`src/rtl/traffic_conflict_monitor.sv`:
```
// Safety monitor between the traffic light controller and the lamp drivers.
// Optional phase-sequence checking is compiled in with TLMON_SEQ_CHECK_EN.
module traffic_conflict_monitor #(
    parameter int PERSIST    = 2,
    parameter int MIN_YELLOW = 3,
    parameter int FLASH_HALF = 4,
    parameter int ALLRED     = 8
) (
    input  logic       clk,
    input  logic       reset,
    input  logic [2:0] nsl_in,
    input  logic [2:0] ewl_in,
    input  logic       clear,
    output logic [2:0] nsl,
    output logic [2:0] ewl,
    output logic       fault,
    output logic [1:0] fault_code
);
    localparam int PW = $clog2(PERSIST + 1);
    localparam int FW = $clog2(FLASH_HALF + 1);
    localparam int RW = $clog2(ALLRED + 1);
    localparam logic [2:0] RED = 3'b100;

    typedef enum logic [1:0] {
        MON     = 2'd0,
        FLASH   = 2'd1,
        RECOVER = 2'd2
    } state_t;

    state_t        state_q, state_d;
    logic [2:0]    nsl_q, nsl_d;
    logic [2:0]    ewl_q, ewl_d;
    logic          fault_q, fault_d;
    logic [1:0]    code_q, code_d;
    logic [PW-1:0] conf_q, conf_d;
    logic [PW-1:0] ill_q, ill_d;
    logic [FW-1:0] flash_q, flash_d;
    logic [RW-1:0] rec_q, rec_d;

    logic conflict, illegal;
    logic trip_conf, trip_ill, seq_err, trip;
    logic rec_done;

    function automatic logic onehot3(input logic [2:0] c);
        return (c == 3'b001) || (c == 3'b010) || (c == 3'b100);
    endfunction

    assign conflict  = (|nsl_in[1:0]) && (|ewl_in[1:0]);
    assign illegal   = !onehot3(nsl_in) || !onehot3(ewl_in);
    assign trip_conf = conflict && (conf_q == PW'(PERSIST - 1));
    assign trip_ill  = illegal && (ill_q == PW'(PERSIST - 1));
    assign trip      = trip_conf || trip_ill || seq_err;
    assign rec_done  = (rec_q == RW'(ALLRED - 1));

`ifdef TLMON_SEQ_CHECK_EN
    localparam int YW = $clog2(MIN_YELLOW + 1);
    localparam logic [2:0] YEL = 3'b010;
    localparam logic [2:0] GRN = 3'b001;

    logic [2:0]    nsp_q, nsp_d;
    logic [2:0]    ewp_q, ewp_d;
    logic [YW-1:0] nsy_q, nsy_d;
    logic [YW-1:0] ewy_q, ewy_d;
    logic          chk_clr;

    function automatic logic bad_step(
        input logic [2:0]    p,
        input logic [2:0]    c,
        input logic [YW-1:0] y
    );
        return (c == RED) &&
               ((p == GRN) ||
                ((p == YEL) && (y < YW'(MIN_YELLOW))));
    endfunction

    function automatic logic [YW-1:0] yrun(
        input logic [2:0]    c,
        input logic [YW-1:0] y
    );
        if (c != YEL) return '0;
        if (y == YW'(MIN_YELLOW)) return y;
        return y + YW'(1);
    endfunction

    assign seq_err = (state_q == MON) &&
                     (bad_step(nsp_q, nsl_in, nsy_q) ||
                      bad_step(ewp_q, ewl_in, ewy_q));
    assign chk_clr = ((state_q == MON) && trip) ||
                     ((state_q == RECOVER) && rec_done);

    // track last sampled code and yellow run per direction
    always_comb begin
        nsp_d = nsp_q;
        ewp_d = ewp_q;
        nsy_d = nsy_q;
        ewy_d = ewy_q;
        if (chk_clr) begin
            nsp_d = RED;
            ewp_d = RED;
            nsy_d = '0;
            ewy_d = '0;
        end else if (state_q == MON) begin
            nsp_d = nsl_in;
            ewp_d = ewl_in;
            nsy_d = yrun(nsl_in, nsy_q);
            ewy_d = yrun(ewl_in, ewy_q);
        end
    end

    // sequence-check history registers
    always_ff @(posedge clk or posedge reset) begin
        if (reset) begin
            nsp_q <= RED;
            ewp_q <= RED;
            nsy_q <= '0;
            ewy_q <= '0;
        end else begin
            nsp_q <= nsp_d;
            ewp_q <= ewp_d;
            nsy_q <= nsy_d;
            ewy_q <= ewy_d;
        end
    end
`else
    assign seq_err = 1'b0;
`endif

    // state register
    always_ff @(posedge clk or posedge reset) begin
        if (reset) state_q <= MON;
        else       state_q <= state_d;
    end

    // next-state: trip, operator clear, end of all-red
    always_comb begin
        state_d = state_q;
        unique case (state_q)
            MON:     if (trip)     state_d = FLASH;
            FLASH:   if (clear)    state_d = RECOVER;
            RECOVER: if (rec_done) state_d = MON;
            default:               state_d = MON;
        endcase
    end

    // lamp drive, fault flags and counters for each state
    always_comb begin
        nsl_d   = nsl_q;
        ewl_d   = ewl_q;
        fault_d = fault_q;
        code_d  = code_q;
        conf_d  = conf_q;
        ill_d   = ill_q;
        flash_d = flash_q;
        rec_d   = rec_q;
        unique case (state_q)
            MON: begin
                nsl_d  = nsl_in;
                ewl_d  = ewl_in;
                conf_d = conflict ? conf_q + PW'(1) : '0;
                ill_d  = illegal ? ill_q + PW'(1) : '0;
                if (trip) begin
                    nsl_d   = RED;
                    ewl_d   = RED;
                    fault_d = 1'b1;
                    flash_d = '0;
                    conf_d  = '0;
                    ill_d   = '0;
                    if (trip_conf)     code_d = 2'b01;
                    else if (trip_ill) code_d = 2'b10;
                    else               code_d = 2'b11;
                end
            end
            FLASH: begin
                if (clear) begin
                    nsl_d = RED;
                    ewl_d = RED;
                    rec_d = '0;
                end else if (flash_q == FW'(FLASH_HALF - 1)) begin
                    flash_d = '0;
                    nsl_d   = nsl_q ^ RED;
                    ewl_d   = ewl_q ^ RED;
                end else begin
                    flash_d = flash_q + FW'(1);
                end
            end
            RECOVER: begin
                if (rec_done) begin
                    nsl_d   = nsl_in;
                    ewl_d   = ewl_in;
                    fault_d = 1'b0;
                    code_d  = 2'b00;
                    conf_d  = '0;
                    ill_d   = '0;
                    rec_d   = '0;
                end else begin
                    rec_d = rec_q + RW'(1);
                end
            end
            default: ;
        endcase
    end

    // output and counter registers
    always_ff @(posedge clk or posedge reset) begin
        if (reset) begin
            nsl_q   <= RED;
            ewl_q   <= RED;
            fault_q <= 1'b0;
            code_q  <= 2'b00;
            conf_q  <= '0;
            ill_q   <= '0;
            flash_q <= '0;
            rec_q   <= '0;
        end else begin
            nsl_q   <= nsl_d;
            ewl_q   <= ewl_d;
            fault_q <= fault_d;
            code_q  <= code_d;
            conf_q  <= conf_d;
            ill_q   <= ill_d;
            flash_q <= flash_d;
            rec_q   <= rec_d;
        end
    end

    assign nsl        = nsl_q;
    assign ewl        = ewl_q;
    assign fault      = fault_q;
    assign fault_code = code_q;
endmodule
```
`config.mk`:
```
export PLATFORM = asap7
export DESIGN_NAME = traffic_conflict_monitor
export DESIGN_NICKNAME = d
export VERILOG_FILES = /design/src/rtl/traffic_conflict_monitor.sv
export SDC_FILE = /design/constraint.sdc
export NUM_CORES = 1
export LEC_CHECK = 0
export ABC_AREA = 1
export BUFFER_PORTS_ARGS = -buffer_cell BUFx2_ASAP7_75t_R
export CAP_MARGIN = 25
export CORE_MARGIN = 3
export CORE_UTILIZATION = 33
export CORNER = BC
export DETAILED_ROUTE_END_ITERATION = 8
export GPL_TIMING_DRIVEN = 0
export HOLD_SLACK_MARGIN = 15.0
export MAX_ROUTING_LAYER = M5
export PLACE_DENSITY = 0.53
export SYNTH_ARGS = -nofsm -noshare
export SYNTH_HDL_FRONTEND = slang
export SYNTH_SLANG_ARGS = --single-unit
```
`constraint.sdc`:
```
# times in ps, capacitances in fF
create_clock -name clk -period 450 [get_ports clk]
set_clock_uncertainty 15 [all_clocks]
set_input_delay 45 -clock clk [delete_from_list [all_inputs] [get_ports clk]]
set_output_delay 45 -clock clk [all_outputs]
set_load 1 [all_outputs]
```
## Word-level counts from Yosys, hierarchy flattened

Index checks and enable logic that the tools add are counted.

| operators by class | value |
|---|---|
| equal/unequal tests | 17 |
| add/subtract/negate cells | 4 |
| reduce and logical (&&, ||, !) cells | 25 |
| bitwise gates (word level) | 2 |
| mux-type cells | 34 |

Operators with widths:

| kind | count |
|---|---|
| $mux W3 | 11 |
| $mux W2 | 9 |
| $pmux W3 S3 | 2 |
| $reduce_and A3 Y1 | 5 |
| $pmux W2 S2 | 3 |
| $eq A3 B2 Y1 const B | 3 |
| $mux W4 | 2 |
| $ne A2 B2 Y1 const B | 4 |
| $pmux W4 S2 | 1 |
| $eq A2 B1 Y1 const B | 3 |
| $eq A3 B1 Y1 const B | 2 |
| $eq A3 B3 Y1 const B | 2 |
| $logic_or A1 B1 Y1 | 6 |
| $pmux W2 S3 | 1 |
| $pmux W3 S2 | 1 |
| $reduce_bool A2 Y1 | 3 |
| $add A2 B1 Y2 const B | 2 |
| $add A4 B1 Y4 const B | 1 |
| $eq A4 B3 Y1 const B | 1 |
| $reduce_and A2 Y1 | 2 |
| $reduce_or A2 Y1 | 2 |
| $add A3 B1 Y3 const B | 1 |
| $logic_and A1 B1 Y1 | 3 |
| $mux W1 | 3 |
| 7 further kinds | 9 |

| storage, ports and cells | value |
|---|---|
| flip-flop bits (word level) | 22 |
| input bits | 9 |
| output and inout port bits | 9 |
| word-level logic and storage cells | 93 |

## Longest topological paths before layout

Gate-level depths: netlist (run 1).

| logic depth | value |
|---|---|
| depth after elaboration | 10 |
| mapped depth | 7 |
| mapped depth without buffers | 7 |

## Least setup slack after synthesis (run 1)

No wires, ideal clock.

| timing | value |
|---|---|
| path type | register to register |
| from | reg state_q[0] |
| to | reg code_q[1] (netlist: fault_code[1]) |
| cell stages (with the launch flop) | 8 |
| path buffers | 0 |
| setup time | 15.0 ps |
| data required time | 420.0 ps |
| clock period less this slack | 194.5 ps |
| arrival time | 164.5 ps |
| setup slack | 255.5 ps |
| cell sequence | DFFASRHQNx1 > INVx1 > NOR2x2 > NAND2x1 > NAND2x1 > INVx2 > OAI21x1 > AOI21x1 |

| on the way | value |
|---|---|
| word-level cells in the longest chain between the ends | 3 |
| elaborated cells on any way between the ends | 7 |
| classes of those cells | eq/ne (3); mux (1); reduce/logical (3) |

RTL lines:

| element | RTL line | text |
|---|---|---|
| from (decl) | 30 | `state_t state_q, state_d;` |
| from (signal assigned) | 131 | `else state_q <= state_d;` |
| $eq A2 B2 Y1 / $logic_not A2 Y1 (equally long branches) | 155 | `unique case (state_q)` |
| $ne A2 B2 Y1 (no line) / $reduce_bool A2 Y1 (equally long branches) | - |  |
| $reduce_and A3 Y1 (no line) | - |  |
| to (signal assigned) | 218 | `code_q <= code_d;` |
| to (decl) | 34 | `logic [1:0] code_q, code_d;` |

Several ways; a longest one is shown, not always the timed one.
A chain may end at the register's enable or synchronous reset.

## Worst setup path in the final report (run 1)

Same ends and word-level chain as after synthesis.

==> results of run 1 <==
-- cells in the final DEF, fill, tap and decap left out --
| master | Yosys | final |
|---|---|---|
| DFFASRHQNx1 | 22 | 22 |
| BUFx2 | 0 | 23 |
| INVx1 | 29 | 29 |
| AND3x1 | 1 | 1 |
| AND3x4 | 1 | 1 |
| AOI22x1 | 4 | 4 |
| NOR2x2 | 3 | 3 |
| NAND2x2 | 3 | 3 |
| NAND3x1 | 3 | 3 |
| OR4x1 | 3 | 3 |
| XOR2x2 | 1 | 1 |
| AND2x2 | 7 | 7 |
| XNOR2x2 | 1 | 1 |
| OA211x2 | 1 | 1 |
| NAND2x1 | 11 | 11 |
| NOR2x1 | 12 | 12 |
| OA21x2 | 2 | 2 |
| OAI22x1 | 1 | 1 |
| INVx2 | 2 | 2 |
| OR3x1 | 2 | 2 |
| INVx3 | 2 | 2 |
| BUFx8 | 0 | 1 |
| AOI21x1 | 9 | 9 |
| AO21x1 | 10 | 10 |
| OAI21x1 | 14 | 14 |
| NOR3x1 | 2 | 2 |
| TIEHIx1 | 1 | 22 |
-- cell families after synthesis --
| family | after synthesis | synth area share |
|---|---|---|
| buf+inv | 33 | 0.0769 |
| flops | 22 | 0.419 |
| xor+xnor | 2 | 0.0161 |
| other cells | 1 | 0.00220 |
| simple gates | 48 | 0.255 |
| compound gates | 41 | 0.231 |
-- worst max-delay path, delay by kind of cell, from the launching register on --
kind            cells  cell delay [ps]
compound gates      2               22
flops               1               62
simple gates        3               59
buf+inv             2               40
-- per-stage QoR --
step,utilization,cells
floorplan,-,168
global placement,0.420,239
detailed placement,0.420,239
CTS,0.431,246
global route,0.431,246
finish,0.431,246
-- repair_timing --
item | 4_1_cts | 5_1_grt
hold buffers | 3 | 0
resized for setup | 0 | 0
endpoints found under the hold margin | 3 | 0
setup endpoints to repair | 0 | 0
-- per-layer routing --
layer  global-route usage  up-vias  wire (um)
M1                      -      536          -
M2                 0.0564      753        156
M3                 0.0455       37        178
M4                 0.0111       16         24
M5                0.00895        0         15
M6                      -        0          0
M7                      -        -          0
-- layout make-up --
cell class	instances	share of cell area
timing repair buffer	20	0.0601
inverter	33	0.0631
tap	54	0.0649
multi-input combinational	91	0.412
sequential	22	0.344
clock buffer	4	0.0162
tie	22	0.0397
-- state kept, by name (all words and copies together), names as in the netlist --
register    flops
rec_q           4
ewl             3
flash_q         3
nsl             3
conf_q          2
fault_code      2
ill_q           2
state_q         2
fault           1
-- power groups by stage --
stage | clock network, mW | registers (mW) | logic, mW
6_report | 0.0416 | 0.127 | 0.238
5_1_grt | 0.0453 | 0.129 | 0.253
4_1_cts | 0.0436 | 0.127 | 0.242
3_5_place_dp | 0 | 0.129 | 0.241
3_3_place_gp | 0 | 0.129 | 0.238
2_1_floorplan | 0 | 0.127 | 0.203
-- worst max path at each step --
stage / start / to / slack, ps / cells after the start
after floorplan: state_q[0] / fault_code[1] / 255 / 7
after global placement: state_q[0] / fault_code[1] / 243 / 7
after detailed placement: state_q[0] / fault_code[1] / 242 / 7
after CTS: state_q[0] / fault_code[1] / 236 / 7
after global routing: state_q[0] / fault_code[1] / 227 / 7
final: state_q[0] / fault_code[1] / 236 / 7
==> summary.txt, run 1 <==
Run status
  • Status: finished clean

Critical path
  • Crit Path Max Fanout: 6
  • Worst Path Required: 458 ps
  • Top cell by count, worst path: NAND2x1
  • Endpoint class of the critical path: register
  • R2R cell count: 7
  • CP cell instances: INVx1 > NOR2x2 > NAND2x1 > NAND2x1 > INVx2 > OAI21x1 > AOI21x1
  • Crit path launch type: register
  • FF-to-FF Start: state_q[0]
  • Setup CP Type: reg -> reg
  • Critical path's slowest cell: DFFASRHQNx1
  • Reg2reg setup slack: 236 ps
  • R2R Path End: fault_code[1]
  • Crit path DAT: 222 ps
  • CP peak stage delay: approximately 62 ps

Synth
  • Synth cell types: 25
  • Yosys warns: 1
  • Post-synthesis cell count: 147
  • Top post-synthesis cells by area: DFFASRHQNx1 42%, OAI21x1 8.2%, INVx1 6.4%
  • Netlist Area Pre-Place: between 15 and 20 um^2
  • Synth area leader: DFFASRHQNx1
  • Most common cell in the netlist: INVx1
  • Synth Register Bits: 22
  • Asr flop ratio synth: 1.00
  • Avg Inst Size Synth: 0.135 um^2
  • Sequential share of the synthesized area: 0.419
  • Post-synth top cells: 29 x INVx1, 22 x DFFASRHQNx1, 14 x OAI21x1
  • Ys flop type: DFFASRHQNx1
  • Top-area cell type share of the netlist area: 0.419

Timing
  • Hold Vio Cnt, Final: 0
  • Slew Viols, Final: 0
  • Setup TNS: 0 ps
  • Maximum clock rate: 4670 MHz
  • Endpoints failing setup: 0
  • Final min period: approximately 210 ps
  • Period utilization: 0.475
  • Final WS setup: 236 ps
  • Worst slew pin tran: 145 ps
  • Slew headroom: 0.547
  • Hold WS: just under 20 ps
  • Unrepaired setup endpoints after global routing: no

Placement
  • Dpl hpwl: 318 um
  • IO Port Bufs: 17
  • GP Congestion: about 0.56
  • Cell Area, Placed: 23.6 um^2
  • Pre-CTS WS: 242 ps

Pwr
  • Power consumption: 0.407 mW
  • Maximum vdd drop: 3.18 mV
  • Sequential share of power: 0.312
  • Switching Share: 0.477
  • Cell internal pwr: 0.213 mW
  • Psw: 0.194 mW
  • Leakage: 10.7 nW
  • Combinational cell fraction of total power: 0.586
  • Clock power frac: 0.102
  • Power density cells: about 17000 mW/mm^2

Final layout
  • ANT cells: 0
  • Final instance area: 24.3 um^2
  • Share of cells above drive strength 1: 0.245
  • Layout area overhead: 21.8%
  • NumNets Final: 202
  • Area of the multi-input gates: 10.0 um^2
  • Register area: 8.34 um^2
  • Fillers: 324

GRT
  • Number of global-route vias before repair: about 1200
  • GR Util All Layers: 0.0325
  • Largest net degree at the start of global routing: 23
  • Grt ovf: 0
  • First-pass GRT wire length: just over 600 um

Worst hold path
  • WHS Path Cells: 4
  • WHS Endpoint: flash_q[0]
  • Type of the worst min-delay path: in -> reg
  • Worst Hold Launch: clear

Clock network
  • Clk sinks: 22
  • Worst-case clock buffer depth: 2
  • CTS tree: done
  • Total CTS buffers: 3
  • Setup Buffers After CTS: 0
  • Clk root buf: BUFx2
  • Worst skew pair latency: around 36 ps
  • CTS H-Tree Depth: 1
  • Worst-path clk slew: 28 ps

Die
  • Number of I/O pins: 18
  • Die Y: roughly 14 um
  • FP Rows: 27
  • Die area: 190 um^2
  • Die W: roughly 14 um
  • Initial core utilization: 0.354
  • Core Region: ~56 um^2

Routing
  • Total Routed Length: between 300 and 400 um
  • DRC viols: 0
  • Vias per cell: 5.46
  • Drt pass-1 iters: 2
  • Routed length per instance: 1.52 um
  • Initial drt markers: 25
  • DR vias: 1342
  • Post-DRT Antenna Nets: 0

Run
  • Max cap viols: 0
Note: power is estimated with default switching activity, not from simulation.
==> run 2, diff against run 1 <==
clock period = 225 ps   (was 450 ps; I/O delays follow)
==> run 2 against run 1 <==
First-iteration DRC count down 12%. Count of clock-buffer cells in the layout unchanged. Combinational power increased by 110%. Sequential cell count unchanged. Critical path type unchanged. Highest routed layer unchanged.
==> summary.txt, run 2 (synthesis gave the netlist of run 1 again) <==
Final layout
  • Area of the multi-input gates: 10.0 um^2 (unchanged)
  • Largest Register: rec_q
  • Share of cells above drive strength 1: 0.296 (+0.0513)
  • Register area: 8.34 um^2 (unchanged)
  • Max reg flops: 4 (unchanged)
  • NumNets Final: 216 (+6.9%)
  • Most common cell after layout, fill and taps aside: BUFx2
  • Fillers: 322 (-0.62%)
  • ANT cells: 0 (unchanged)
  • Layout area overhead: 26.9%
  • Most frequent cells in the layout: 37 x BUFx2, 29 x INVx1, 22 x DFFASRHQNx1, 22 x TIEHIx1, 14 x OAI21x1

Clock network
  • Worst skew pair latency: 35 ps (about the same)
  • Worst-case clock buffer depth: 2 (unchanged)
  • Total CTS buffers: 3 (unchanged)
  • Post-CTS Hold Buffers: 17 (+14)
  • Worst-path clk slew: 28 ps (about the same)
  • Clk root buf: BUFx2
  • CTS H-Tree Depth: 1 (unchanged)
  • Clk sinks: 22 (unchanged)
  • Post-cts resize count: 0 (unchanged)
  • Setup Buffers After CTS: 0 (unchanged)
  • CTS tree: done

Worst hold path
  • Type of the worst min-delay path: in -> async

Routing
  • Initial drt markers: 22 (-12%)
  • Routed length per instance: 1.50 um (-1.3%)
  • DR vias: 1398 (+4.2%)
  • Drt pass-1 iters: 2 (unchanged)
  • Post-DRT Antenna Nets: 0 (unchanged)
  • Vias per cell: 5.38 (-1.4%)
  • Total Routed Length: 390 um (+4.3%)
  • DRC viols: 0 (unchanged)

Critical path
  • Crit Path Max Fanout: 6 (unchanged)
  • Worst Path Required: 233 ps (-225 ps)
  • Crit path launch type: register
  • Endpoint class of the critical path: register
  • Top cell by count, worst path: NAND2x1
  • CP peak stage delay: 62 ps (about the same)
  • Critical path's slowest cell: DFFASRHQNx1
  • Setup CP Type: reg -> reg
  • Crit path DAT: 221 ps (about the same)
  • CP cell instances: INVx1 > NOR2x2 > NAND2x1 > NAND2x1 > INVx2 > OAI21x1 > AOI21x1

Die
  • Initial core utilization: 0.354 (unchanged)
  • Die W: 13.8 um (unchanged)
  • Die area: 190 um^2 (unchanged)
  • Die Y: 13.8 um (unchanged)
  • Number of I/O pins: 18 (unchanged)
  • Core Region: 56.3 um^2 (unchanged)
  • FP Rows: 27 (unchanged)

Pwr
  • Maximum vdd drop: 6.41 mV (+100%)
  • Leakage: 11.4 nW (+6.5%)
  • Power density cells: 32600 mW/mm^2 (+95%)

Timing
  • Hold Vio Cnt, Final: 0 (unchanged)
  • Hold WS: 12.5 ps (-7.32 ps)
  • Period utilization: 0.949 (+0.473)
  • Slew headroom: 0.546 (-0.00128)
  • Unrepaired setup endpoints after global routing: no
  • Worst slew pin tran: 145 ps (+0.408 ps)
  • Endpoints failing setup: 0 (unchanged)
  • Final min period: 213 ps (-0.444 ps)
  • Maximum clock rate: 4680 MHz (+0.21%)
  • Setup TNS: 0 ps (unchanged)
  • Slew Viols, Final: 0 (unchanged)

GRT
  • First-pass GRT wire length: 649 um (+4.7%)
  • Number of global-route vias before repair: 1321 (+5.9%)
  • Largest net degree at the start of global routing: 23 (unchanged)
  • GR Util All Layers: 0.0339 (+0.00143)
  • Grt ovf: 0 (unchanged)

Placement
  • Dpl hpwl: 318 um (unchanged)
  • IO Port Bufs: 17 (unchanged)
  • GP Congestion: 0.558 (unchanged)

Run status
  • Status: finished clean

Run
  • Max cap viols: 0 (unchanged)
-- run 2: cell types whose count changed in the layout (fill, tap and decap cells not counted) --
cell,previous run,this run
BUFx2,23,37
-- run 2: worst max-delay path, delay by kind of cell (launching register included) --
family | cells | cell delay (ps)
AO/OA/AOI/OAI | 2 | 22
buffers and inverters | 2 | 40
flip-flops | 1 | 62
AND/OR/NAND/NOR | 3 | 59
-- run 2: layout make-up --
cell class | count | share of cell area
multi-input cells | 91 | 0.396
flip-flops and latches | 22 | 0.330
repair buffers | 34 | 0.0980
well taps | 54 | 0.0623
inverters | 33 | 0.0606
tie cells | 22 | 0.0381
clock buffers | 4 | 0.0156
-- run 2: worst paths after layout --
| kind | start | endpoint | slack (ps) | cells past startpoint |
|---|---|---|---|---|
| worst min register to register | flash_q[2] | flash_q[2] | 22 | 1 |
| worst max-delay path | state_q[0] | fault_code[1] | 12 | 7 |
| min in group clk | clear | state_q[0] | 18 | 5 |
| max in group asynchronous | reset | nsl[2] | 129 | 3 |
| worst max register to register | state_q[0] | fault_code[1] | 12 | 7 |
| worst min-delay path | reset | rec_q[3] | 12 | 3 |
-- run 2: where the power goes --
group / internal (mW) / total [mW] / switching, mW
sequential: 0.204 / 0.254 / 0.0496
combinational: 0.191 / 0.488 / 0.297
clock: 0.0382 / 0.0832 / 0.0450
-- run 2: routing by layer --
layer / vias up / track usage / wire length [um]
M4: 14 / 0.0111 / 23
M3: 36 / 0.0494 / 192
M1: 564 / - / -
M2: 784 / 0.0575 / 159
M6: 0 / - / 0
M7: - / - / 0
M5: 0 / 0.00895 / 15
-- run 2: stage by stage --
stage	instances	power (mW)	cell area, um^2	setup slack, ps	util
final	260	0.824	25.3	11.5	0.449
after global routing	260	0.865	25.3	2.43	0.449
after CTS	260	0.835	25.3	10.6	0.449
after detailed placement	239	0.740	23.6	16.8	0.420
after global placement	239	0.734	23.6	17.7	0.420
after floorplan	168	0.660	20.8	30.5	-
==> run 3, diff against run 2 <==
CORE_ASPECT_RATIO = 0.9   (was default)
==> run 3 against run 2 <==
First-iteration DRC count fell by 18%. Via count shrank 2.4%. Utilization shrank 0.85 points. Combinational power about the same. Register-to-register slack better by 4 ps. Sequential share of layout area up 0.076 points. Count of clock-buffer cells in the layout unchanged. Cell area is 0.23% lower. Clock power up 0.7%. Sequential cell count did not move. Worst hold slack better by 1.5 ps. Power up 0.38%. Largest cell class unchanged. Largest power group unchanged. Highest routed layer unchanged.
==> summary.txt, run 3 (synthesis gave the netlist of run 1 again) <==
Critical path
  • Endpoint class of the critical path: register
  • Crit Path Max Fanout: 10 (+4)
  • Worst Path Required: 236 ps (+3 ps)
  • Crit path launch type: register
  • Crit path DAT: 220 ps (about the same)
  • Setup CP Type: reg -> reg

Routing
  • Drt pass-1 iters: 2 (unchanged)
  • Initial drt markers: 18 (-18%)
  • DRC viols: 0 (unchanged)
  • Total Routed Length: 398 um (+2.1%)
  • Routed length per instance: 1.54 um (+2.8%)
  • Post-DRT Antenna Nets: 0 (unchanged)
  • DR vias: 1365 (-2.4%)
  • Vias per cell: 5.29 (-1.6%)

Run
  • Max cap viols: 0 (unchanged)

Timing
  • Period utilization: 0.933 (-0.0161)
  • Slew headroom: 0.565 (+0.0198)
  • Endpoints failing setup: 0 (unchanged)
  • Hold Vio Cnt, Final: 0 (unchanged)
  • Final min period: 210 ps (-3.61 ps)
  • Slew Viols, Final: 0 (unchanged)
  • Unrepaired setup endpoints after global routing: no
  • Setup TNS: 0 ps (unchanged)
  • Maximum clock rate: 4760 MHz (+1.7%)
  • Worst slew pin tran: 139 ps (-6.35 ps)

Placement
  • IO Port Bufs: 17 (unchanged)
  • GP Congestion: 0.570 (+2.2%)
  • Dpl hpwl: 336 um (+5.7%)
  • Placed cells: 237 (-0.84%)
  • Cell Area, Placed: 23.6 um^2 (-0.25%)

Pwr
  • Leakage: 11.4 nW (unchanged)
  • Power consumption: 0.827 mW (+0.38%)
  • Power density cells: 32800 mW/mm^2 (+0.61%)
  • Maximum vdd drop: 5.94 mV (-7.3%)

Die
  • FP Rows: 26 (-3.7%)
  • Initial core utilization: 0.348 (-0.00586)
  • Core Region: 57.2 um^2 (+1.7%)
  • Die W: 14.2 um (+3.1%)
  • Die Y: 13.4 um (-2.9%)
  • Number of I/O pins: 18 (unchanged)
  • Die area: 190 um^2 (about the same)

Clock network
  • CTS H-Tree Depth: 1 (unchanged)
  • Clk root buf: BUFx2
  • Total CTS buffers: 3 (unchanged)
  • Worst-case clock buffer depth: 2 (unchanged)
  • CTS tree: done
  • Worst-path clk slew: 28 ps (about the same)
  • Worst skew pair latency: 35 ps (about the same)
  • Post-cts resize count: 0 (unchanged)
  • Clk sinks: 22 (unchanged)

Worst hold path
  • Type of the worst min-delay path: in -> async

Final layout
  • Layout area overhead: 26.6%
  • Max reg flops: 4 (unchanged)
  • Non-filler instance count after layout: 258 (-0.77%)
  • NumNets Final: 216 (unchanged)
  • Most common cell after layout, fill and taps aside: BUFx2
  • Fillers: 304 (-5.6%)
  • Most frequent cells in the layout: 37 x BUFx2, 29 x INVx1, 22 x DFFASRHQNx1, 22 x TIEHIx1, 14 x OAI21x1
  • Largest Register: rec_q
  • ANT cells: 0 (unchanged)
  • Post-layout util: 0.441 (-0.00845)
  • Register area: 8.34 um^2 (unchanged)
  • Area of the multi-input gates: 10.0 um^2 (unchanged)
  • Share of cells above drive strength 1: 0.296 (unchanged)
  • Final instance area: 25.2 um^2 (-0.23%)

GRT
  • GR Util All Layers: 0.0347 (+0.000758)
  • Largest net degree at the start of global routing: 23 (unchanged)
  • First-pass GRT wire length: 647 um (-0.31%)
  • Number of global-route vias before repair: 1369 (+3.6%)
  • Grt ovf: 0 (unchanged)

Run status
  • Status: finished clean
[run 3: cell counts in the layout (fill, tap and decap cells not counted)]
Identical to the previous run, type by type.
[run 3: routing by layer]
metal  track usage  wire length (um)  vias to the layer above  part of all wire
M6               -                 0                        0                 0
M2          0.0571               162                      745              0.41
M1               -                 -                      564                 -
M4          0.0122                27                       15             0.068
M3          0.0492               186                       41              0.47
M5          0.0120                22                        0             0.055
M7               -                 0                        -                 0
[run 3: where the power goes]
group          switching [mW]  internal (mW)  leakage (nW)
clock                  0.0456         0.0382         0.283
sequential             0.0504          0.204          2.43
combinational           0.299          0.191          8.64
[run 3: area by class of cell]
cell class | instances | area share
multi-input combinational | 91 | 0.397
sequential | 22 | 0.331
timing repair buffer | 34 | 0.0983
inverter | 33 | 0.0607
tap | 52 | 0.0601
clock buffer | 4 | 0.0156
tie | 22 | 0.0382
[run 3: worst max-delay path: stages (launching register included)]
cell and delay (ps):
DFFASRHQNx1 59, INVx3 16, NOR2x2 14, NAND2x2 27, INVx3 20, NOR2x2 16
AO21x1 15, AND2x2 14
[run 3: worst paths after layout]
kind / start / end / slack [ps] / depth (start not counted)
worst max-delay path: state_q[1] / rec_q[2] / 15 / 7
max in group asynchronous: reset / nsl[2] / 132 / 3
worst min register to register: ill_q[1] / ill_q[1] / 22 / 1
worst min-delay path: reset / ill_q[1] / 14 / 3
min in group clk: clear / state_q[0] / 18 / 5
worst max register to register: state_q[1] / rec_q[2] / 15 / 7
[run 3: timing repair]
action,in CTS,in global routing
setup buffers,0,0
hold buffers,17,0
setup endpoints to repair,0,0
endpoints found under the hold margin,30,0
[run 3: through the flow]
| stage | setup WS, ps | hold WS [ps] |
|---|---|---|
| after detailed placement | 16.8 | 21.9 |
| final | 15.1 | 13.9 |
| after floorplan | 30.5 | 13.0 |
| after global placement | 17.3 | 22.1 |
| after global routing | 4.62 | 17.9 |
| after CTS | 14.0 | 15.7 |
